`config.mk`:
```
export PLATFORM = ihp-sg13g2
export DESIGN_NAME = turn_sequencer_flat
export DESIGN_NICKNAME = d
export VERILOG_FILES = /design/src/rtl/turn_sequencer_if.sv /design/src/rtl/turn_sequencer.sv /design/src/flat_wrapper.sv
export SDC_FILE = /design/constraint.sdc
export NUM_CORES = 1
export LEC_CHECK = 0
export BUFFER_PORTS_ARGS = -buffer_cell sg13g2_buf_2
export CORE_MARGIN = 20
export CORE_UTILIZATION = 45
export DETAILED_ROUTE_END_ITERATION = 12
export MAX_ROUTING_LAYER = Metal4
export PLACE_DENSITY = 0.71
export SKIP_LAST_GASP = 1
export SLEW_MARGIN = 20
export SYNTH_ARGS = -nofsm -noshare
export SYNTH_HDL_FRONTEND = slang
export SYNTH_SLANG_ARGS = --single-unit
```
`constraint.sdc`:
```
create_clock -name clk -period 1.5 [get_ports clk]
set_clock_uncertainty 0.1 [all_clocks]
set_input_delay 0.225 -clock clk [delete_from_list [all_inputs] [get_ports clk]]
set_output_delay 0.225 -clock clk [all_outputs]
set_load 0.005 [all_outputs]
```
`src/rtl/turn_sequencer_if.sv`:
```
// Handshake bundle between the turn sequencer, the shared dice unit and the
// per-player position units.
interface turn_sequencer_if #(
  parameter int NUM_PLAYERS = 2
);
  logic                     roll_req;
  logic                     roll_valid;
  logic [2:0]               roll;
  logic [NUM_PLAYERS-1:0]   move_en;
  logic [2:0]               move_roll;
  logic                     move_done;
  logic [7*NUM_PLAYERS-1:0] pos_flat;

  modport master (
    output roll_req, move_en, move_roll,
    input  roll_valid, roll, move_done, pos_flat
  );

  modport slave (
    input  roll_req, move_en, move_roll,
    output roll_valid, roll, move_done, pos_flat
  );
endinterface

```
`src/rtl/turn_sequencer.sv`:
```
// Snakes-and-ladders game controller: requests a shared die roll, strobes the
// current player's position unit, checks for a win and advances the turn.
module turn_sequencer #(
  parameter int NUM_PLAYERS = 2,
  parameter int WIN_POS     = 99,
  parameter int MAX_SIXES   = 3
) (
  input  logic             clk,
  input  logic             reset_n,
  input  logic             start,
  turn_sequencer_if.master bus,
  output logic [1:0]       turn,
  output logic             busy,
  output logic             game_over,
  output logic [1:0]       winner
);

  typedef enum logic [2:0] {
    S_IDLE, S_REQ, S_MOVE, S_WAIT, S_CHECK, S_DONE
  } state_t;

  localparam logic [1:0]             LAST_PLAYER = 2'(NUM_PLAYERS - 1);
  localparam logic [6:0]             WIN_SQUARE  = 7'(WIN_POS);
  localparam logic [2:0]             SIXES_LIMIT = 3'(MAX_SIXES);
  localparam logic [NUM_PLAYERS-1:0] ONE_HOT0    = NUM_PLAYERS'(1);

  state_t     state;
  logic [2:0] six_cnt;
  logic [2:0] six_next;
  logic [1:0] next_turn;
  logic [6:0] pos_arr [4];

  // Four slots so the 2-bit turn index always selects a real entry.
  for (genvar g = 0; g < 4; g++) begin : g_pos
    if (g < NUM_PLAYERS) begin : g_used
      assign pos_arr[g] = bus.pos_flat[7*g +: 7];
    end else begin : g_unused
      assign pos_arr[g] = '0;
    end
  end

  assign six_next  = six_cnt + 3'd1;
  assign next_turn = (turn == LAST_PLAYER) ? 2'd0 : turn + 2'd1;

  // NOTE: state registers use non-blocking assignments so every branch sees
  // the values from before this clock edge, independent of statement order.
  always_ff @(posedge clk or negedge reset_n) begin
    if (!reset_n) begin
      state         <= S_IDLE;
      bus.roll_req  <= 1'b0;
      bus.move_en   <= '0;
      bus.move_roll <= '0;
      turn          <= '0;
      busy          <= 1'b0;
      game_over     <= 1'b0;
      winner        <= '0;
      six_cnt       <= '0;
    end else begin
      bus.move_en <= '0;
      case (state)
        S_IDLE: begin
          if (start) begin
            state <= S_REQ;
            turn  <= '0;
            busy  <= 1'b1;
          end
        end
        S_REQ: begin
          // A dropped request re-asserts one cycle later, also after discarded rolls.
          if (!bus.roll_req) begin
            bus.roll_req <= 1'b1;
          end else if (bus.roll_valid) begin
            bus.roll_req <= 1'b0;
            if (bus.roll inside {[3'd1:3'd6]}) begin
              if (bus.roll == 3'd6 && six_next == SIXES_LIMIT) begin
                six_cnt <= '0;
                turn    <= next_turn;
              end else begin
                six_cnt       <= (bus.roll == 3'd6) ? six_next : 3'd0;
                bus.move_roll <= bus.roll;
                bus.move_en   <= ONE_HOT0 << turn;
                state         <= S_MOVE;
              end
            end
          end
        end
        S_MOVE: state <= S_WAIT;
        S_WAIT: begin
          if (bus.move_done) state <= S_CHECK;
        end
        S_CHECK: begin
          if (pos_arr[turn] == WIN_SQUARE) begin
            game_over <= 1'b1;
            winner    <= turn;
            busy      <= 1'b0;
            state     <= S_DONE;
          end else begin
            if (bus.move_roll != 3'd6) begin
              turn    <= next_turn;
              six_cnt <= '0;
            end
            state <= S_REQ;
          end
        end
        S_DONE:  state <= S_DONE;
        default: state <= S_IDLE;
      endcase
    end
  end

endmodule

```
`src/flat_wrapper.sv`:
```
// flat-port wrapper written by rule: the top's interface ports become plain ports
module turn_sequencer_flat 
#(
  parameter int NUM_PLAYERS = 2,
  parameter int WIN_POS     = 99,
  parameter int MAX_SIXES   = 3
)
  (clk, reset_n, start, turn, busy, game_over, winner, bus_roll_req, bus_move_en, bus_move_roll, bus_roll_valid, bus_roll, bus_move_done, bus_pos_flat);
  turn_sequencer_if #(.NUM_PLAYERS(NUM_PLAYERS)) bus_i ();
  input  logic clk;
  input  logic reset_n;
  input  logic start;
  output logic [1:0] turn;
  output logic busy;
  output logic game_over;
  output logic [1:0] winner;
  output wire logic [$bits(bus_i.roll_req)-1:0] bus_roll_req;
  output wire logic [$bits(bus_i.move_en)-1:0] bus_move_en;
  output wire logic [$bits(bus_i.move_roll)-1:0] bus_move_roll;
  input wire logic [$bits(bus_i.roll_valid)-1:0] bus_roll_valid;
  input wire logic [$bits(bus_i.roll)-1:0] bus_roll;
  input wire logic [$bits(bus_i.move_done)-1:0] bus_move_done;
  input wire logic [$bits(bus_i.pos_flat)-1:0] bus_pos_flat;
  assign bus_roll_req = bus_i.roll_req;
  assign bus_move_en = bus_i.move_en;
  assign bus_move_roll = bus_i.move_roll;
  assign bus_i.roll_valid = bus_roll_valid;
  assign bus_i.roll = bus_roll;
  assign bus_i.move_done = bus_move_done;
  assign bus_i.pos_flat = bus_pos_flat;
  turn_sequencer #(.NUM_PLAYERS(NUM_PLAYERS), .WIN_POS(WIN_POS), .MAX_SIXES(MAX_SIXES)) u_core (.clk(clk), .reset_n(reset_n), .start(start), .bus(bus_i), .turn(turn), .busy(busy), .game_over(game_over), .winner(winner));
endmodule
```
After elaboration in Yosys (flattened, before gate mapping):

Index checks and enable logic that the tools add are counted.

* memories kept: 0
* output and inout port bits: 12
* bits in latches: 0
* RAM bits: 0
* bits of input ports: 22
* word-level logic and storage cells: 87
* register bits after elaboration: 18
* bits in read-only memories: 0

* reduce and logical (&&, ||, !) cells: 12
* divide/modulo/power cells: 0
* $add $sub $neg: 2
* multipliers: 0
* bitwise operators: 2
* shift operators: 1
* multiplexer cells: 38
* equality and inequality tests: 20
* $lt $le $gt $ge: 3

Operators by type and width (count)
* $mux 3: 14
* $mux 2: 13
* $pmux 3 s6: 1
* $bmux 7 s2: 1
* $mux 7: 2
* $reduce_and 6->1: 2
* $ne 2x1->1 const B: 5
* $ne 2x2->1 const B: 5
* $eq 3x2->1 const B: 3
* $eq 3x3->1 const B: 3
* $reduce_and 8->1: 1
* $eq 7x7->1 const B: 1
* $pmux 2 s3: 1
* $pmux 3 s2: 1
* $reduce_and 5->1: 1
* $mux 1: 4
* $reduce_bool 2->1: 2
* $add 3x1->3 const B: 1
* $eq 3x1->1 const B: 1
* $ge 3x1->1 const B: 1
* $ge 3x3->1 const B: 1
* $le 3x3->1 const B: 1
* $logic_not 3->1: 1
* $ne 3x3->1 const B: 1
* other kinds (10): 11

Depth between registers and ports, before layout:

* depth after elaboration: 8
* gate-level depth with buffers: 7

Least setup slack after synthesis:

OpenSTA, ideal clock, no wires.

* path kind: register to register
* from: register u_core.turn[0]
* to: register u_core.winner[0]
* path buffers: 2
* path slack: 301 ps
* stages on the path, launching flop included: 7
* arrival time: 977 ps
* cell sequence: dfrbpq_1 > buf_16 > nor4_2 > nand3_1 > a221oi_1 > buf_4 > mux2_2

* longest elaborated chain between the ends: 6

RTL lines
* start, declared: RTL line turn_sequencer.sv:12 `output logic [1:0] turn,`
* start signal, assigned: RTL line turn_sequencer.sv:77 `turn <= next_turn;`
* start signal, assigned: RTL line turn_sequencer.sv:99 `turn <= next_turn;`
* $not 2->3 (implied by the code): RTL line turn_sequencer.sv:92 `if (pos_arr[turn] == WIN_SQUARE) begin`
* $bmux 7 s2: RTL line turn_sequencer.sv:92
* $mux 7 (implied by the code) (2 in series): RTL line turn_sequencer.sv:92
* $eq 7x7->1: RTL line turn_sequencer.sv:92
* $reduce_and 2->1 (no line)
* end signal, assigned: RTL line turn_sequencer.sv:94 `winner <= turn;`
* end, declared: RTL line turn_sequencer.sv:15 `output logic [1:0] winner`

Parallel ways exist; a longest one is shown, timed or not. The select of a mux whose other input is x is not followed.
A chain may end at the register's enable or synchronous reset.

Worst setup path after layout:

* from: register u_core.state[0]
* to: register, netlist name u_core.bus.move_roll[1]

* longest elaborated chain between the ends: 2

RTL lines
* start, declared: RTL line turn_sequencer.sv:27 `state_t state;`
* start signal, assigned: RTL line turn_sequencer.sv:49 `state <= S_IDLE;`
* start signal, assigned: RTL line turn_sequencer.sv:63 `state <= S_REQ;`
* start signal, assigned: RTL line turn_sequencer.sv:82 `state <= S_MOVE;`
* $eq 3x1->1: RTL line turn_sequencer.sv:60 `case (state)`
* $reduce_and 5->1 (no line)

Every way passes these cells.

==> impl_results.md <==
- Global-route usage over all layers: 6.952%
- Initial drt markers: 87
- CTS resizes: 0
- Diodes inserted: 0
- Bufs on Longest Clock Path: 2
- TritonCTS clock tree: built
- First-pass GRT wire length: 5.896 mm
- Clk sinks: 18
- Post-Place Cells: 142
- Max incr delay on CP: 0.27 ns
- DIE WIDTH: 104.0 um
- Routed Antenna Nets: 0
- Layout Nets: 171
- Well Taps: 0
- Final non-filler cell total: 149
- Worst slew pin tran: 0.2756 ns
- CTS buffer count: 5
- Max VDD drop: 4.130 mV
- Port Buffers: 33
- Fillers: 212
- # hold bufs at CTS: 0
- Main synth FF type: dfrbpq_1
- Setup violators final: 0
- Initial antenna violation count: 0
- H-tree depth: 2
- Worst Path Max Fanout: 8
- Placement Rows: 16
- Die area: 10820 um^2
- Setup ws final: 0.1784 ns
- Syn Nets: 128
- Initial Utilization: 47.79%
- Max Freq: 756.7 MHz
- Crit end category: flop
- First-pass iteration count of the detailed router: 4
- Yosys reg bits: 18
- Top post-synthesis cells by area: dfrbpq_1 48%, mux2_1 6.9%, a21oi_1 4.4%, a221oi_1 3.1%, nor2_1 3.1%
- Pins over their fanout limit: 0
- Top cell type's share of synthesized area: 47.79%
- Share of cells above drive strength 1: 29.53%
- CP Class: flop to flop
- Critical Path AT: 1.28 ns
- Unrepaired setup endpoints after global routing: false
- Leading area contributor after synthesis: dfrbpq_1
- Setup TNS: 0 ns
- Max-slew violations: 0
- CP Data Required Time: 1.46 ns
- Crit-path cells: inv_1 -> nor3_1 -> nand2_1 -> mux2_1
- Commonest non-fill, non-tap cell in the layout: buf_2
- Slowest CP cell: dfrbpq_1
- DRC Markers: 0
- Boundary pin count: 34
- Status: completed
- Netlist cell types: 30
- Worst Setup SP: u_core.state[0]
- Post-CTS setup buffer count: 0
- YS warnings: 1
- Critical Path Source Type: flop
- Relative slew slack: 89.01%
- Worst hold path type: input pin to asynchronous set/reset pin
- Reg2reg start: u_core.state[0]
- Worst slack, placed: 0.1962 ns
- Worst-path clk slew: 0.06 ns
- GP Congestion: 0.6257
- Clock latency on the worst-skew pair: 0.18 ns
- Post-synthesis sequential area ratio: 47.79%
- Area delta synth->final: 17.01%
- Drt via density: 5.738
- Die H: 104.0 um
- HPWL after DPL: 2.867 mm
- Final hold violation count: 0
- Top delay family on crit path: simple AND/OR/NAND/NOR gates
- Period minus WS final: 1.322 ns
- Synth Cell Area: 1845 um^2
- Worst hold margin: 0.1197 ns
- Vias in the first global route: 920
- Cells after Synth: 106
- CTS root buffer: buf_2
- GRT Residual Overflow: 0
- Final WL: 3.573 mm
- Fin crit share: 88.11%
- Largest net degree at the start of global routing: 9
- Power, Total: 1.613 mW
- Power Density: 746.9 nW/um^2
- Max Cap Viol: 0
- Mean post-synth cell area: 17.41 um^2
- Core area: 3861 um^2
- WL/cell: 23.98 um
- Leakage: 117.9 nW
- CP Buf/Inv Count: 1
- Most frequent cells in the layout: 38 x buf_2, 18 x dfrbpq_1, 10 x inv_1, 9 x a21oi_1, 8 x nor2_1
- DR vias: 855
==> sequential cells by signal (all words and copies together), names as in the netlist <==
register and count:
u_core.winner 2, u_core.six_cnt 3, u_core.busy 1, u_core.game_over 1, u_core.bus.move_roll 3, u_core.bus.roll_req 1, u_core.bus.move_en 2, u_core.turn 2
u_core.state 3
==> synthesized netlist by cell type, drive strengths merged, types with 4 or more instances <==
cell type / number
dfrbpq: 18
a21oi: 9
mux2: 9
inv: 8
nor2: 8
nand2: 7
nor3: 7
a221oi: 4
and2: 4
buf: 4
nand3: 4
nor2b: 4
==> final timing paths <==
kind / slack [ns] / end / depth (start not counted)
worst max-delay path: 0.18 / u_core.bus.move_roll[1] / 4
max in group asynchronous: 0.87 / u_core.state[1] / 2
min in group clk: 0.15 / u_core.busy / 3
worst min register to register: 0.19 / u_core.winner[1] / 1
worst min-delay path: 0.12 / u_core.winner[1] / 1
worst max register to register: 0.18 / u_core.bus.move_roll[1] / 4
==> cell type report <==
| type | instances | area, um^2 | area share (%) |
|---|---|---|---|
| multi-input cells | 76 | 827.4 | 38.32 |
| flip-flops and latches | 18 | 881.8 | 40.84 |
| repair buffers | 40 | 350.2 | 16.22 |
| clock inverters | 2 | 10.89 | 0.5042 |
| clock buffers | 5 | 45.36 | 2.101 |
| inverters | 8 | 43.55 | 2.017 |
==> cell families after synthesis <==
| family | count (synthesis) | synth area share (%) |
|---|---|---|
| AND/OR/NAND/NOR | 49 | 25.27 |
| buffers and inverters | 12 | 7.375 |
| flip-flops | 18 | 47.79 |
| multiplexers | 9 | 9.046 |
| AO/OA/AOI/OAI | 18 | 10.52 |
==> power by group <==
part           internal (mW)  switching, mW  total (mW)
logic                  0.261          0.228       0.489
clock network         0.0703          0.102       0.173
registers              0.850          0.100       0.950
total                   1.18          0.431        1.61
==> per-stage QoR <==
stage	util (%)	cell area [um^2]
4_1_cts	55.92	2159
3_3_place_gp	54.46	2103
3_5_place_dp	54.46	2103
6_report	55.92	2159
5_1_grt	55.92	2159
2_1_floorplan	-	1845
==> routing by layer <==
metal	up-vias	track usage, %	routed length [um]
Metal5	-	-	0
Metal4	0	0.09107	87
Metal3	19	7.265	1425
Metal2	363	13.39	2061
Metal1	473	-	-
Power figures use the tool's default switching activity.
